--- src/rtl/vga_mem_pkg.sv ---
// Shared video-memory constants and the per-cycle slot owner encoding
// for the VRAM port-A arbiter.
package vga_mem_pkg;
  localparam int VRAM_ADDR_W = 17;
  localparam int VRAM_DATA_W = 8;
  localparam int VRAM_RD_LAT = 1;

  typedef enum logic [1:0] {
    SLOT_IDLE   = 2'd0,
    SLOT_REND   = 2'd1,
    SLOT_ENG_RD = 2'd2,
    SLOT_WB     = 2'd3
  } slot_e;
endpackage

--- src/rtl/vram_write_buffer.sv ---
// Posted-write FIFO of {addr,data} entries. The caller never pushes when full
// or pops when empty, so the pointers are free-running modulo DEPTH.
module vram_write_buffer import vga_mem_pkg::*; #(
  parameter int ADDR_W = VRAM_ADDR_W,
  parameter int DATA_W = VRAM_DATA_W,
  parameter int DEPTH  = 4
) (
  input  logic                      gclk,
  input  logic                      grst_n,
  input  logic                      push,
  input  logic [ADDR_W-1:0]         push_addr,
  input  logic [DATA_W-1:0]         push_data,
  input  logic                      pop,
  output logic [ADDR_W-1:0]         head_addr,
  output logic [DATA_W-1:0]         head_data,
  output logic [$clog2(DEPTH):0]    count,
  output logic                      full,
  output logic                      empty
);
  localparam int PTR_W = $clog2(DEPTH);
  localparam int CNT_W = PTR_W + 1;

  logic [ADDR_W+DATA_W-1:0] store [DEPTH];
  logic [PTR_W-1:0]         wr_ptr, rd_ptr;

  always_ff @(posedge gclk or negedge grst_n) begin
    if (!grst_n) begin
      wr_ptr <= '0;
      rd_ptr <= '0;
      count  <= '0;
    end else begin
      if (push) wr_ptr <= wr_ptr + 1'b1;
      if (pop)  rd_ptr <= rd_ptr + 1'b1;
      case ({push, pop})
        2'b10:   count <= count + 1'b1;
        2'b01:   count <= count - 1'b1;
        default: ;
      endcase
    end
  end

  // Payload needs no reset: an empty FIFO is never read.
  always_ff @(posedge gclk) begin
    if (push) store[wr_ptr] <= {push_addr, push_data};
  end

  assign {head_addr, head_data} = store[rd_ptr];
  assign full  = (count == CNT_W'(DEPTH));
  assign empty = (count == '0);
endmodule

--- src/rtl/vram_access_arbiter.sv ---
// Single-port VRAM arbiter: renderer fetch has strict priority, engine reads
// take idle slots, engine writes are posted and drained in leftover slots.
module vram_access_arbiter import vga_mem_pkg::*; #(
  parameter int ADDR_W       = VRAM_ADDR_W,
  parameter int DATA_W       = VRAM_DATA_W,
  parameter int RD_LAT       = VRAM_RD_LAT,
  parameter int WB_DEPTH     = 4,
  parameter int STARVE_LIMIT = 1023
) (
  input  logic                      clk_25mhz,
  input  logic                      reset_n,
  input  logic                      rend_req,
  input  logic [ADDR_W-1:0]         rend_addr,
  output logic [DATA_W-1:0]         rend_data,
  output logic                      rend_valid,
  input  logic                      eng_req,
  input  logic                      eng_we,
  input  logic [ADDR_W-1:0]         eng_addr,
  input  logic [DATA_W-1:0]         eng_wdata,
  output logic                      eng_ack,
  output logic [DATA_W-1:0]         eng_rdata,
  output logic                      eng_rvalid,
  output logic [ADDR_W-1:0]         mem_addr,
  output logic [DATA_W-1:0]         mem_din,
  output logic                      mem_we,
  input  logic [DATA_W-1:0]         mem_dout,
  output logic [$clog2(WB_DEPTH):0] wb_count,
  output logic                      eng_starved
);
  localparam int STAGES = 1 + RD_LAT;
  localparam int SC_W   = $clog2(STARVE_LIMIT + 2);

  slot_e             slot;
  logic              wb_full, wb_empty, wb_push, wb_pop;
  logic [ADDR_W-1:0] wb_addr;
  logic [DATA_W-1:0] wb_data;
  logic              rd_issue, rd_busy;
  logic [STAGES:1]   rend_vld, eng_vld;
  logic [SC_W-1:0]   starve_cnt, starve_nxt;

  // Only one engine read may be outstanding; it is busy until its data returns.
  assign rd_busy  = |eng_vld;
  assign rd_issue = eng_req & ~eng_we & wb_empty & ~rd_busy & ~rend_req;
  assign wb_push  = eng_req & eng_we & ~wb_full;
  assign eng_ack  = wb_push | rd_issue;

  always_comb begin
    slot = SLOT_IDLE;
    if (rend_req)       slot = SLOT_REND;
    else if (rd_issue)  slot = SLOT_ENG_RD;
    else if (!wb_empty) slot = SLOT_WB;
  end

  assign wb_pop = (slot == SLOT_WB);

  vram_write_buffer #(
    .ADDR_W (ADDR_W),
    .DATA_W (DATA_W),
    .DEPTH  (WB_DEPTH)
  ) u_wb (
    .gclk      (clk_25mhz),
    .grst_n    (reset_n),
    .push      (wb_push),
    .push_addr (eng_addr),
    .push_data (eng_wdata),
    .pop       (wb_pop),
    .head_addr (wb_addr),
    .head_data (wb_data),
    .count     (wb_count),
    .full      (wb_full),
    .empty     (wb_empty)
  );

  // mem_addr holds through idle slots; mem_din only moves on a drain.
  always_ff @(posedge clk_25mhz or negedge reset_n) begin
    if (!reset_n) begin
      mem_addr <= '0;
      mem_din  <= '0;
      mem_we   <= 1'b0;
    end else begin
      mem_we <= wb_pop;
      case (slot)
        SLOT_REND:   mem_addr <= rend_addr;
        SLOT_ENG_RD: mem_addr <= eng_addr;
        SLOT_WB: begin
          mem_addr <= wb_addr;
          mem_din  <= wb_data;
        end
        default: ;
      endcase
    end
  end

  always_ff @(posedge clk_25mhz or negedge reset_n) begin
    if (!reset_n) begin
      rend_vld <= '0;
      eng_vld  <= '0;
    end else begin
      rend_vld <= {rend_vld[STAGES-1:1], slot == SLOT_REND};
      eng_vld  <= {eng_vld[STAGES-1:1], slot == SLOT_ENG_RD};
    end
  end

  assign rend_valid = rend_vld[STAGES];
  assign rend_data  = rend_valid ? mem_dout : '0;
  assign eng_rvalid = eng_vld[STAGES];
  assign eng_rdata  = eng_rvalid ? mem_dout : '0;

  // Saturates one past the limit so the comparison stays meaningful forever.
  always_comb begin
    starve_nxt = '0;
    if (eng_req && !eng_ack)
      starve_nxt = (starve_cnt > SC_W'(STARVE_LIMIT)) ? starve_cnt : starve_cnt + 1'b1;
  end

  always_ff @(posedge clk_25mhz or negedge reset_n) begin
    if (!reset_n) begin
      starve_cnt  <= '0;
      eng_starved <= 1'b0;
    end else begin
      starve_cnt <= starve_nxt;
      if (starve_nxt > SC_W'(STARVE_LIMIT)) eng_starved <= 1'b1;
    end
  end
endmodule
--- config.mk ---
export PLATFORM = ihp-sg13g2
export DESIGN_NAME = vram_access_arbiter
export DESIGN_NICKNAME = d
export VERILOG_FILES = /design/src/rtl/vga_mem_pkg.sv /design/src/rtl/vram_write_buffer.sv /design/src/rtl/vram_access_arbiter.sv
export SDC_FILE = /design/constraint.sdc
export NUM_CORES = 1
export LEC_CHECK = 0
export BUFFER_PORTS_ARGS = -buffer_cell sg13g2_buf_2
export CORE_MARGIN = 22
export CORE_UTILIZATION = 30
export CTS_CLUSTER_DIAMETER = 200
export DETAILED_ROUTE_END_ITERATION = 10
export RECOVER_POWER = 25
export SLEW_MARGIN = 10
export SYNTH_ARGS = -nofsm -noshare
export SYNTH_HDL_FRONTEND = slang
export SYNTH_SLANG_ARGS = --single-unit
--- constraint.sdc ---
create_clock -name clk_25mhz -period 2 [get_ports clk_25mhz]
set_input_delay 0.4 -clock clk_25mhz [delete_from_list [all_inputs] [get_ports clk_25mhz]]
set_output_delay 0.4 -clock clk_25mhz [all_outputs]
set_load 0.05 [all_outputs]
# After elaboration in Yosys (flattened, before gate mapping)
# Memory sizes are Yosys's and may differ from the RTL's.
# Index checks and enable logic that the tools add are counted.
[op_classes] n_addsub=5 mul=0 div=0 magnitude_cmp=2 eq_ne=6 n_shift=0 muxes=11 bitwise_logic=11 n_reduce_logical=6
[ops] cell="17-bit case mux with 3 select lines" n=1
[ops] cell="11-bit by 10-bit > comparator with 1-bit output (second input constant)" n=2
[ops] cell="11-bit two-way mux" n=2
[ops] cell="8-bit two-way mux" n=2
[ops] cell="11-bit by 1-bit adder with 11-bit output (second input constant)" n=1
[ops] cell="1-bit AND" n=6
[ops] cell="2-bit equality test (second input constant)" n=3
[ops] cell="2-bit two-way mux" n=3
[ops] cell="3-bit case mux with 2 select lines" n=1
[ops] cell="2-bit by 1-bit adder with 2-bit output (second input constant)" n=2
[ops] cell="2-bit by 1-bit equality test with 1-bit output (second input constant)" n=2
[ops] cell="1-bit NOT" n=4
[ops] cell="3-bit by 1-bit adder with 3-bit output (second input constant)" n=1
[ops] cell="3-bit equality test (second input constant)" n=1
[ops] cell="3-bit zero test" n=1
[ops] cell="3-bit nonzero test" n=1
[ops] cell="3-bit by 1-bit subtractor with 3-bit output (second input constant)" n=1
[ops] cell="1-bit two-way mux" n=2
[ops] cell="2-bit nonzero test" n=1
[ops] cell="2-bit OR reduction" n=1
[ops] cell="1-bit logical AND" n=1
[ops] cell="1-bit zero test" n=1
[ops] cell="1-bit OR" n=1
[word_totals] regBits=49 latchBits=0 ramBits=100 rom_bits=0 inputBits=55 n_memories=1
[mem_list] memory="u_wb.store" words=4 width=25 rd=1 rd_ports_with_merged_regs=0 write_ports=1 line="vram_write_buffer.sv:23" source="logic [ADDR_W+DATA_W-1:0] store [DEPTH];"

# Logic depth before layout (Yosys ltp)
# Gate-level depths: netlist (run 1).
[logic_depth] word_depth=10 depth_mapped=7 ltp_nobuf=4

# Cells and area by module
# From an unflattened synthesis (run 1), not the netlist that was laid out.
[hier_totals] hier_cells=451 hier_area_um2=12450.4
[by_module_without_submodules] mod="vram_write_buffer" instances=1 cells_each=272 area_each_um2=8504.1 seq_area_each_um2=5241.8
[by_module_without_submodules] mod="vram_access_arbiter" instances=1 cells_each=179 area_each_um2=3946.3 seq_area_each_um2=2057.5

# Least setup slack after synthesis (run 1)
# Ideal clock, no wire load.
[synth_path] kind="input port to output port" start="input eng_req" end="output eng_ack" arrival_time_ps=920 required_time_ps=1600 slack_ps=680 stages=3 cell_sequence="nor2b_1 and4_1 nand2b_1"
[synth_via] elab_chain_len=5 word_cells_on_any_way=7 cone_classes="bitwise: 7"
[synth_rtl] element="from (decl)" line="vram_access_arbiter.sv:16" source="input logic eng_req,"
[synth_rtl] element="1-bit AND (4 in a row)" line="vram_access_arbiter.sv:43" source="assign rd_issue = eng_req & ~eng_we & wb_empty & ~rd_busy & ~rend_req;"
[synth_rtl] element="1-bit OR (*)" line="vram_access_arbiter.sv:45" source="assign eng_ack = wb_push | rd_issue;"
[synth_rtl] element="to (decl)" line="vram_access_arbiter.sv:20" source="output logic eng_ack,"
# Every way passes the cells marked *; elsewhere a longest branch is shown, timed or not.

# Final worst setup path (run 1)
[layout_path] start="register u_wb.count[0]" end="output eng_ack"
[layout_via] elab_chain_len=5 word_cells_on_any_way=8 cone_classes="eq/ne: 1; bitwise: 6; reduce/logical: 1"
[layout_rtl] element="from (decl)" line="vram_write_buffer.sv:16" source="output logic [$clog2(DEPTH):0] count,"
[layout_rtl] element="from (signal assigned)" line="vram_write_buffer.sv:35" source="2'b10: count <= count + 1'b1;"
[layout_rtl] element="from (signal assigned)" line="vram_write_buffer.sv:36" source="2'b01: count <= count - 1'b1;"
[layout_rtl] element="3-bit zero test" line="vram_write_buffer.sv:49" source="assign empty = (count == '0);"
[layout_rtl] element="1-bit AND (3 in a row)" line="vram_access_arbiter.sv:43"
[layout_rtl] element="1-bit OR (*)" line="vram_access_arbiter.sv:45"
# Marks and branches as above.

==> flow_metrics.env, run 1 <==
export IMPL_finClkSkew_ns=0.00625
export IMPL_nNetsFinal=826
export IMPL_dr_pass1_iters=4
export IMPL_p_per_area_nw_per_um2=816
export IMPL_taps=0
export IMPL_report_final_slew_viol_count=0
export IMPL_leakagePower_nw=1680
export IMPL_diodes=0
export IMPL_start_kind="flip-flop"
export IMPL_synth_seq_area_share_pct=58.5
export IMPL_dp_hpwl_mm=18.3
export IMPL_netlist_area_sq_um=12500
export IMPL_ys_types=33
export IMPL_io_buffers=103
export IMPL_hold_class="flip-flop to flip-flop"
export IMPL_place_gp_congestion=0.575
export IMPL_cts_buffers=49
export IMPL_rows=53
export IMPL_gr_total_overflow=0
export IMPL_critPathMaxFanout=8
export IMPL_min_period_ns=1.68
export IMPL_clockBufferDepth=3
export IMPL_cts_root_buf="buf_8"
export IMPL_max_slew_worst_pin_slew_ns=0.426
export IMPL_ctsResizeCount=0
export IMPL_cts_tree="built"
export IMPL_wl_metal2_mm=12.5
export IMPL_num_vias=4328
export IMPL_coreArea_sq_um=40800
export IMPL_grt_max_degree=17
export IMPL_routedWlPerCell_microns=30.2
export IMPL_drv_fanout=1
export IMPL_clk_pin_slew_worst_paths_ns=0.03
export IMPL_start_util_pct=30.6
export IMPL_fin_area_sq_um=15600
export IMPL_syn2layout_area_growth_pct=24.8
export IMPL_slowest_delay_ns=0.24
export IMPL_drt_initial_drc_count=168
export IMPL_h_tree_depth=5
export IMPL_postCtsSetupRepairBufs=0
export IMPL_fin_crit_sh_pct=84.0
export IMPL_ys_ff_latch=149
export IMPL_totalPowerFinal_mw=12.7
export IMPL_run_status="complete, but fails checks"
export IMPL_maxCapViolations=0
export IMPL_synthCells=498
export IMPL_setup_ws_ns=0.320
export IMPL_grt_pass1_wl_mm=35.7
export IMPL_clk_latency_ns=0.37
export IMPL_design_die_area_sq_um=61500
export IMPL_clock_sinks=149
export IMPL_crit_path_cell_trace="nor3_1 > and4_1 > nand2b_1 > buf_2"
export IMPL_drc=0
export IMPL_drtAntennaViolNets=0
export IMPL_synthFlopType="dfrbpq_1"
export IMPL_die_y_microns=248
export IMPL_yosys_warnings=1
export IMPL_grt_pass1_vias=4880
export IMPL_irDropWorstVdd_mv=8.58
export IMPL_cts_hold_buf=0
export IMPL_die_w_microns=248
export IMPL_syn_area_per_cell_sq_um=25.1
export IMPL_cp_end_kind="output port"
export IMPL_report_final_setup_viol=0
export IMPL_pre_cts_slack_ns=0.366
export IMPL_drive_gt1_share_pct=21.0
export IMPL_cp_arrival_ns=1.28
export IMPL_violations="fanout limit"
export IMPL_final_cell_mix="149 x dfrbpq_1, 108 x mux2_1, 108 x buf_2"
export IMPL_viasPerCell=5.55
export IMPL_routed_wl_mm=23.5
export IMPL_rsz0062_at_grt="false"
export IMPL_metal3_length_mm=11.0
export IMPL_hold_viol=0
export IMPL_worstPathRequired_ns=1.60
export IMPL_final_common_cell="dfrbpq_1"
export IMPL_path_class="flip-flop to output port"
export IMPL_io_pins=104
export IMPL_tns_ns=0
export IMPL_slowest_stage="dfrbpq_1"
export IMPL_placed_area_sq_um=14000
export IMPL_grtUsageTotal_pct=5.19
export IMPL_antenna_found_initial=0
export IMPL_wl_metal4_microns=103
export IMPL_fmaxAchievable_mhz=595
export IMPL_slew_headroom_pct=83.0
## sequential cells by signal, summed over array words and instances, names as in the netlist
signal / count
u_wb.store: 100
mem_addr: 17
starve_cnt: 11
mem_din: 8
u_wb.count: 3
eng_vld: 2
rend_vld: 2
u_wb.rd_ptr: 2
u_wb.wr_ptr: 2
eng_starved: 1
mem_we: 1
## per-stage QoR
stage	hold WS (ns)	cells	util [%]
finish	0.195	780	38.2
floorplan	0.184	597	-
global route	0.198	780	38.2
CTS	0.191	780	38.3
global placement	0.185	720	34.4
detailed placement	0.189	720	34.4
## critical path: cells and delay by family (launching register included)
| family | cells | cell delay [ns] |
|---|---|---|
| AND/OR/NAND/NOR | 3 | 0.52 |
| flip-flops | 1 | 0.24 |
| buffers and inverters | 1 | 0.16 |
## power by group
group / internal, mW / switching (mW) / total (mW)
registers: 5.85 / 0.530 / 6.38
clock network: 2.39 / 1.03 / 3.42
logic: 1.59 / 1.32 / 2.91
total: 9.83 / 2.88 / 12.7
## cells by family after synthesis
| logic type | count (synthesis) | synth area share [%] |
|---|---|---|
| compound gates | 26 | 2.29 |
| xor+xnor | 14 | 1.63 |
| simple gates | 135 | 9.54 |
| flops | 149 | 58.5 |
| buf+inv | 40 | 4.67 |
| other cells | 1 | 0.0582 |
| mux | 133 | 23.3 |
## metal layers
metal	track usage (%)	share of wire, %	vias up
Metal5	0	0	-
Metal4	0.0500	0.44	0
Metal2	12.4	53	1938
Metal3	8.68	47	14
Metal1	-	-	2376
## synthesized netlist by cell type, types with 2 or more instances
master	instances	area [sq um]
dfrbpq_1	149	7300
mux2_1	108	1960
nand2_1	39	283
mux4_1	25	953
nand3_1	24	218
nor2b_1	21	191
and2_1	19	172
a22oi_1	17	184
nor2_1	13	94.3
buf_4	9	131
buf_8	9	212
xor2_1	9	131
buf_1	8	58.1
buf_2	7	63.5
inv_1	5	27.2
xnor2_1	5	72.6
nand4_1	4	43.5
o21ai_1	4	36.3
and3_1	3	38.1
a21oi_2	2	29.0
and4_1	2	29.0
buf_16	2	90.7
nand3b_1	2	25.4
nor3_1	2	18.1
nor3_2	2	32.7
## final cells by class
class,count,area [sq um]
fillers,2471,25200
flip-flops and latches,149,7300
multi-input cells,308,4580
clock buffers,49,1500
repair buffers,158,1390
tie cells,100,726
clock inverters,11,59.9
inverters,5,27.2
## final timing paths
check	start	to	slack, ns	cells after the start
min	rend_vld[1]	rend_vld[2]	0.20	0
min reg2reg	rend_vld[1]	rend_vld[2]	0.20	0
max reg2reg	u_wb.count[0]	u_wb.store[1][13]	0.37	5
min in group asynchronous	reset_n	u_wb.count[2]	0.25	1
max in group asynchronous	reset_n	mem_addr[6]	1.14	3
max	u_wb.count[0]	eng_ack	0.32	4
Note: power is estimated with default switching activity, not from simulation.
==> run 2: changes to the inputs <==
Clock period 2 ns to 1.4 ns, I/O delays scaled along.
==> run 2 against run 1 <==
Power up 43%. Largest power group unchanged. Non-clock buffer count up 8. Cell area up 0.86%. Critical endpoint unchanged. Highest routed layer unchanged. Cell count up 1.0%. Global-route usage down 0.067 points. The run still ends with fanout limit unresolved.
==> flow_metrics.env, run 2 (synthesis results as in run 1) <==
export IMPL_cp_end_kind="output port"
export IMPL_leakagePower_nw=1680
export IMPL_io_buffers=103
export IMPL_pre_cts_slack_ns=0.0727
export IMPL_fin_area_sq_um=15700
export IMPL_diodes=0
export IMPL_cp_arrival_ns=1.05
export IMPL_num_vias=4351
export IMPL_run_status="complete, but fails checks"
export IMPL_slowest_delay_ns=0.20
export IMPL_crit_end="eng_ack"
export IMPL_cp_startpoint="u_wb.count[0]"
export IMPL_coreArea_sq_um=40800
export IMPL_clk_latency_ns=0.37
export IMPL_crit_path_cell_trace="nor3_2 > and4_1 > nand2b_1 > buf_8"
export IMPL_path_class="flip-flop to output port"
export IMPL_dr_pass1_iters=4
export IMPL_design_die_area_sq_um=61500
export IMPL_drc=0
export IMPL_io_pins=104
export IMPL_fmaxAchievable_mhz=753
export IMPL_largestRegisters="u_wb.store (100), mem_addr (17), starve_cnt (11)"
export IMPL_r2r_cells=6
export IMPL_drt_initial_drc_count=144
export IMPL_slew_headroom_pct=85.8
export IMPL_finClkSkew_ns=0.0153
export IMPL_final_common_cell="dfrbpq_1"
export IMPL_worstPathRequired_ns=1.12
export IMPL_placed_area_sq_um=14200
export IMPL_violations="fanout limit"
export IMPL_die_y_microns=248
export IMPL_cts_buffers=49
export IMPL_slowest_stage="dfrbpq_1"
export IMPL_routedWlPerCell_microns=29.9
export IMPL_grt_pass1_wl_mm=35.0
export IMPL_largest_reg_flops=100
export IMPL_report_final_setup_viol=0
export IMPL_hold_class="input port to flip-flop"
export IMPL_viasPerCell=5.52
export IMPL_routed_wl_mm=23.5
export IMPL_cts_tree="built"
export IMPL_final_cell_mix="147 x dfrbpq_1, 117 x buf_2, 108 x mux2_1"
export IMPL_clock_sinks=149
export IMPL_min_period_ns=1.33
export IMPL_taps=0
export IMPL_rows=53
export IMPL_setup_ws_ns=0.0725
export IMPL_fin_crit_sh_pct=94.8
export IMPL_hold_viol=0
export IMPL_cts_root_buf="buf_8"
export IMPL_r2r_end="u_wb.store[2][19]"
export IMPL_tns_ns=0
export IMPL_start_util_pct=30.6
export IMPL_max_slew_worst_pin_slew_ns=0.355
export IMPL_gr_total_overflow=0
export IMPL_dp_hpwl_mm=17.9
export IMPL_die_w_microns=248
export IMPL_drv_fanout=1
export IMPL_nNetsFinal=834
export IMPL_clk_pin_slew_worst_paths_ns=0.03
export IMPL_p_per_area_nw_per_um2=1160
export IMPL_maxCapViolations=0
export IMPL_start_kind="flip-flop"
export IMPL_antenna_found_initial=0
export IMPL_syn2layout_area_growth_pct=25.9
export IMPL_grtUsageTotal_pct=5.13
export IMPL_r2r_slack_ns=0.14
export IMPL_critPathMaxFanout=4
export IMPL_rsz0062_at_grt="false"
export IMPL_h_tree_depth=5
export IMPL_grt_max_degree=17
export IMPL_largest_register="u_wb.store"
export IMPL_grt_pass1_vias=4811
export IMPL_clockBufferDepth=3
export IMPL_irDropWorstVdd_mv=11.4
export IMPL_report_final_slew_viol_count=0
export IMPL_drive_gt1_share_pct=23.1
export IMPL_place_gp_congestion=0.575
export IMPL_crit_reg2reg_launch="u_wb.count[1]"
export IMPL_drtAntennaViolNets=0
==> run 2: cell types whose count changed in the layout (fill, tap and decap cells not counted), sizes merged <==
cell	delta
buf	+8
==> run 2: how the worst min path moves through the flow <==
stage / endpoint / slack [ns] / cells after the start / startpoint
global route: u_wb.store[2][15] / 0.07 / 2 / eng_addr[7]
floorplan: rend_vld[2] / 0.18 / 0 / rend_vld[1]
CTS: rend_vld[1] / 0.03 / 1 / rend_req
global placement: rend_vld[2] / 0.19 / 0 / rend_vld[1]
detailed placement: rend_vld[2] / 0.19 / 0 / rend_vld[1]
finish: rend_vld[1] / 0.1 / 1 / rend_req
==> run 2: cell type report <==
class	count	area, sq um
Clock buffer	49	1500
Clock inverter	11	59.9
Fill cell	2451	25100
Inverter	5	27.2
Multi-Input combinational cell	308	4590
Sequential cell	149	7300
Tie cell	100	726
Timing Repair Buffer	166	1500
==> run 2: timing repair <==
action / in CTS / in global routing
gates resized for setup: 4 / 2
setup buffers: 2 / 0
hold buffers: 0 / 0
endpoints found under the setup margin: 1 / 1
pin swaps: 2 / 1
==> run 2: worst max-delay path: cells and delay by family, from the launching register on <==
kind          cells  cell delay (ns)
flops             1             0.20
simple gates      3             0.38
buf+inv           1             0.10
==> run 2: where the power goes <==
part	internal, mW	switching [mW]	total [mW]
sequential	8.37	0.677	9.04
combinational	2.32	1.98	4.31
clock	3.41	1.48	4.89
total	14.1	4.15	18.2
==> run 2: per-layer routing <==
layer	GRT usage [%]	vias up	routed length [microns]
Metal2	11.9	1938	12100
Metal1	-	2398	-
Metal5	0	-	0
Metal4	0	0	197
Metal3	8.92	15	11300
==> run 2: per-stage QoR <==
step | power, mW | hold slack [ns] | cells | util [%]
2_1_floorplan | 12.3 | 0.184 | 597 | -
3_3_place_gp | 13.4 | 0.185 | 726 | 34.7
4_1_cts | 18.4 | 0.0348 | 788 | 38.6
6_report | 18.2 | 0.0972 | 788 | 38.5
3_5_place_dp | 13.5 | 0.186 | 726 | 34.7
5_1_grt | 19.0 | 0.0750 | 788 | 38.5
==> run 3: changes to the inputs <==
Settings changed: CORE_ASPECT_RATIO set to 1.25.
==> run 3 against run 2 <==
Count of clock-buffer cells in the layout unchanged. Worst setup slack improved by 0.0069 ns. Clock skew decreased by 0.0089 ns. Flip-flop and latch count unchanged. Fmax increased by 0.52%. Cell count increased by 0.51%. Cell area increased by 0.60%. Power increased by 0.35%. Combinational power about the same. Routed wire length increased by 2.0%. Utilization decreased by 0.23 points. The flow still finishes with violations (fanout limit).
==> flow_metrics.env, run 3 (synthesis results as in run 1) <==
export IMPL_run_status="complete, but fails checks"
export IMPL_violations="fanout limit"
export IMPL_dr_pass1_iters=6
export IMPL_start_util_pct=30.3
export IMPL_min_period_ns=1.32
export IMPL_coreArea_sq_um=41300
export IMPL_path_class="flip-flop to output port"
export IMPL_slowest_stage="dfrbpq_2"
export IMPL_fin_crit_sh_pct=94.3
export IMPL_dp_hpwl_mm=18.1
export IMPL_p_per_area_nw_per_um2=1160
export IMPL_combPwrFrac_pct=23.6
export IMPL_stdcell_count=792
export IMPL_start_kind="flip-flop"
export IMPL_fmaxAchievable_mhz=757
export IMPL_tns_ns=0
export IMPL_clockBufferDepth=3
export IMPL_grt_max_degree=17
export IMPL_pwr_share_seq_pct=49.6
export IMPL_die_y_microns=272
export IMPL_design_die_area_sq_um=61600
export IMPL_fin_area_sq_um=15800
export IMPL_maxCapViolations=0
export IMPL_io_buffers=103
export IMPL_place_gp_congestion=0.562
export IMPL_hold_viol=0
export IMPL_swShare_pct=22.7
export IMPL_clk_latency_ns=0.37
export IMPL_clock_power_share_pct=26.8
export IMPL_report_final_setup_viol=0
export IMPL_syn2layout_area_growth_pct=26.7
export IMPL_viasPerCell=5.65
export IMPL_crit_path_cell_trace="nor3_2 > and4_1 > nand2b_1 > buf_8"
export IMPL_drive_gt1_share_pct=23.2
export IMPL_slowest_delay_ns=0.21
export IMPL_clk_pin_slew_worst_paths_ns=0.03
export IMPL_irDropWorstVdd_mv=11.1
export IMPL_diodes=0
export IMPL_p_sw_mw=4.16
export IMPL_cp_end_kind="output port"
export IMPL_critPathMaxFanout=6
export IMPL_final_cell_mix="146 x dfrbpq_1, 110 x buf_2, 108 x mux2_1"
export IMPL_drtAntennaViolNets=0
export IMPL_num_vias=4472
export IMPL_placed_cells=724
export IMPL_taps=0
export IMPL_rows=60
export IMPL_leakagePower_nw=1710
export IMPL_routedWlPerCell_microns=30.3
export IMPL_slew_headroom_pct=87.7
export IMPL_largest_reg_flops=100
export IMPL_finClkSkew_ns=0.00639
export IMPL_setup_ws_ns=0.0794
export IMPL_drc=0
export IMPL_gr_total_overflow=0
export IMPL_report_final_slew_viol_count=0
export IMPL_largest_register="u_wb.store"
export IMPL_max_slew_worst_pin_slew_ns=0.309
export IMPL_drv_fanout=1
export IMPL_rsz0062_at_grt="false"
export IMPL_pre_cts_slack_ns=0.0485
export IMPL_clock_sinks=149
export IMPL_h_tree_depth=5
export IMPL_grt_pass1_wl_mm=35.7
export IMPL_grtUsageTotal_pct=5.26
export IMPL_cts_tree="built"
export IMPL_totalPowerFinal_mw=18.3
export IMPL_final_common_cell="dfrbpq_1"
export IMPL_hold_class="input port to flip-flop"
export IMPL_routed_wl_mm=24.0
export IMPL_largestRegisters="u_wb.store (100), mem_addr (17), starve_cnt (11)"
export IMPL_cts_hold_buf=0
export IMPL_antenna_found_initial=0
export IMPL_placed_area_sq_um=14200
export IMPL_cts_root_buf="buf_8"
export IMPL_cp_arrival_ns=1.04
export IMPL_p_int_mw=14.1
export IMPL_nNetsFinal=838
export IMPL_io_pins=104
export IMPL_worstPathRequired_ns=1.12
export IMPL_drt_initial_drc_count=125
export IMPL_cts_buffers=49
export IMPL_die_w_microns=226
export IMPL_grt_pass1_vias=4827
run 3: changes by cell type in the layout (fill, tap and decap cells not counted), sizes merged:
cell / change
buf: +4
run 3: timing repair:
action,in CTS,in global routing
setup buffers,1,7
pin swaps,1,3
setup endpoints to repair,1,1
gates resized for setup,6,1
run 3: cell type report:
| type | count | area, sq um |
|---|---|---|
| multi-input cells | 308 | 4590 |
| tie cells | 100 | 726 |
| inverters | 5 | 27.2 |
| repair buffers | 170 | 1600 |
| flip-flops and latches | 149 | 7300 |
| clock buffers | 49 | 1500 |
| fillers | 2478 | 25400 |
| clock inverters | 11 | 59.9 |
run 3: routing by layer:
metal	routed length, microns	GRT usage, %	up-vias
Metal4	229	0	0
Metal5	0	0	-
Metal1	-	-	2406
Metal3	11000	8.58	36
Metal2	12800	12.9	2030
run 3: critical path, delay by kind of cell, from the launching register on:
family	cells	cell delay, ns
buffers and inverters	1	0.10
AND/OR/NAND/NOR	3	0.37
flip-flops	1	0.21
run 3: worst paths after layout:
path	startpoint	endpoint	slack, ns	cells past startpoint
min	rend_req	rend_vld[1]	0.09	1
min in group asynchronous	reset_n	eng_vld[1]	0.39	2
max	u_wb.count[0]	eng_ack	0.08	4
min reg2reg	rend_vld[1]	rend_vld[2]	0.19	0
max in group asynchronous	reset_n	mem_din[7]	0.62	3
max reg2reg	u_wb.count[1]	u_wb.store[1][2]	0.12	5
run 3: power by group through the flow:
stage,Sequential [mW],Combinational (mW),Clock (mW)
finish,9.08,4.33,4.90
global route,9.24,4.65,5.18
CTS,9.12,4.35,4.96
detailed placement,9.15,4.32,0
global placement,9.14,4.27,0
floorplan,9.49,2.83,0
run 3: through the flow:
| stage | utilization [%] | hold slack (ns) |
|---|---|---|
| after global routing | 38.3 | 0.0702 |
| after detailed placement | 34.4 | 0.187 |
| after floorplan | - | 0.184 |
| after global placement | 34.4 | 0.186 |
| final | 38.3 | 0.0947 |
| after CTS | 38.2 | 0.0288 |
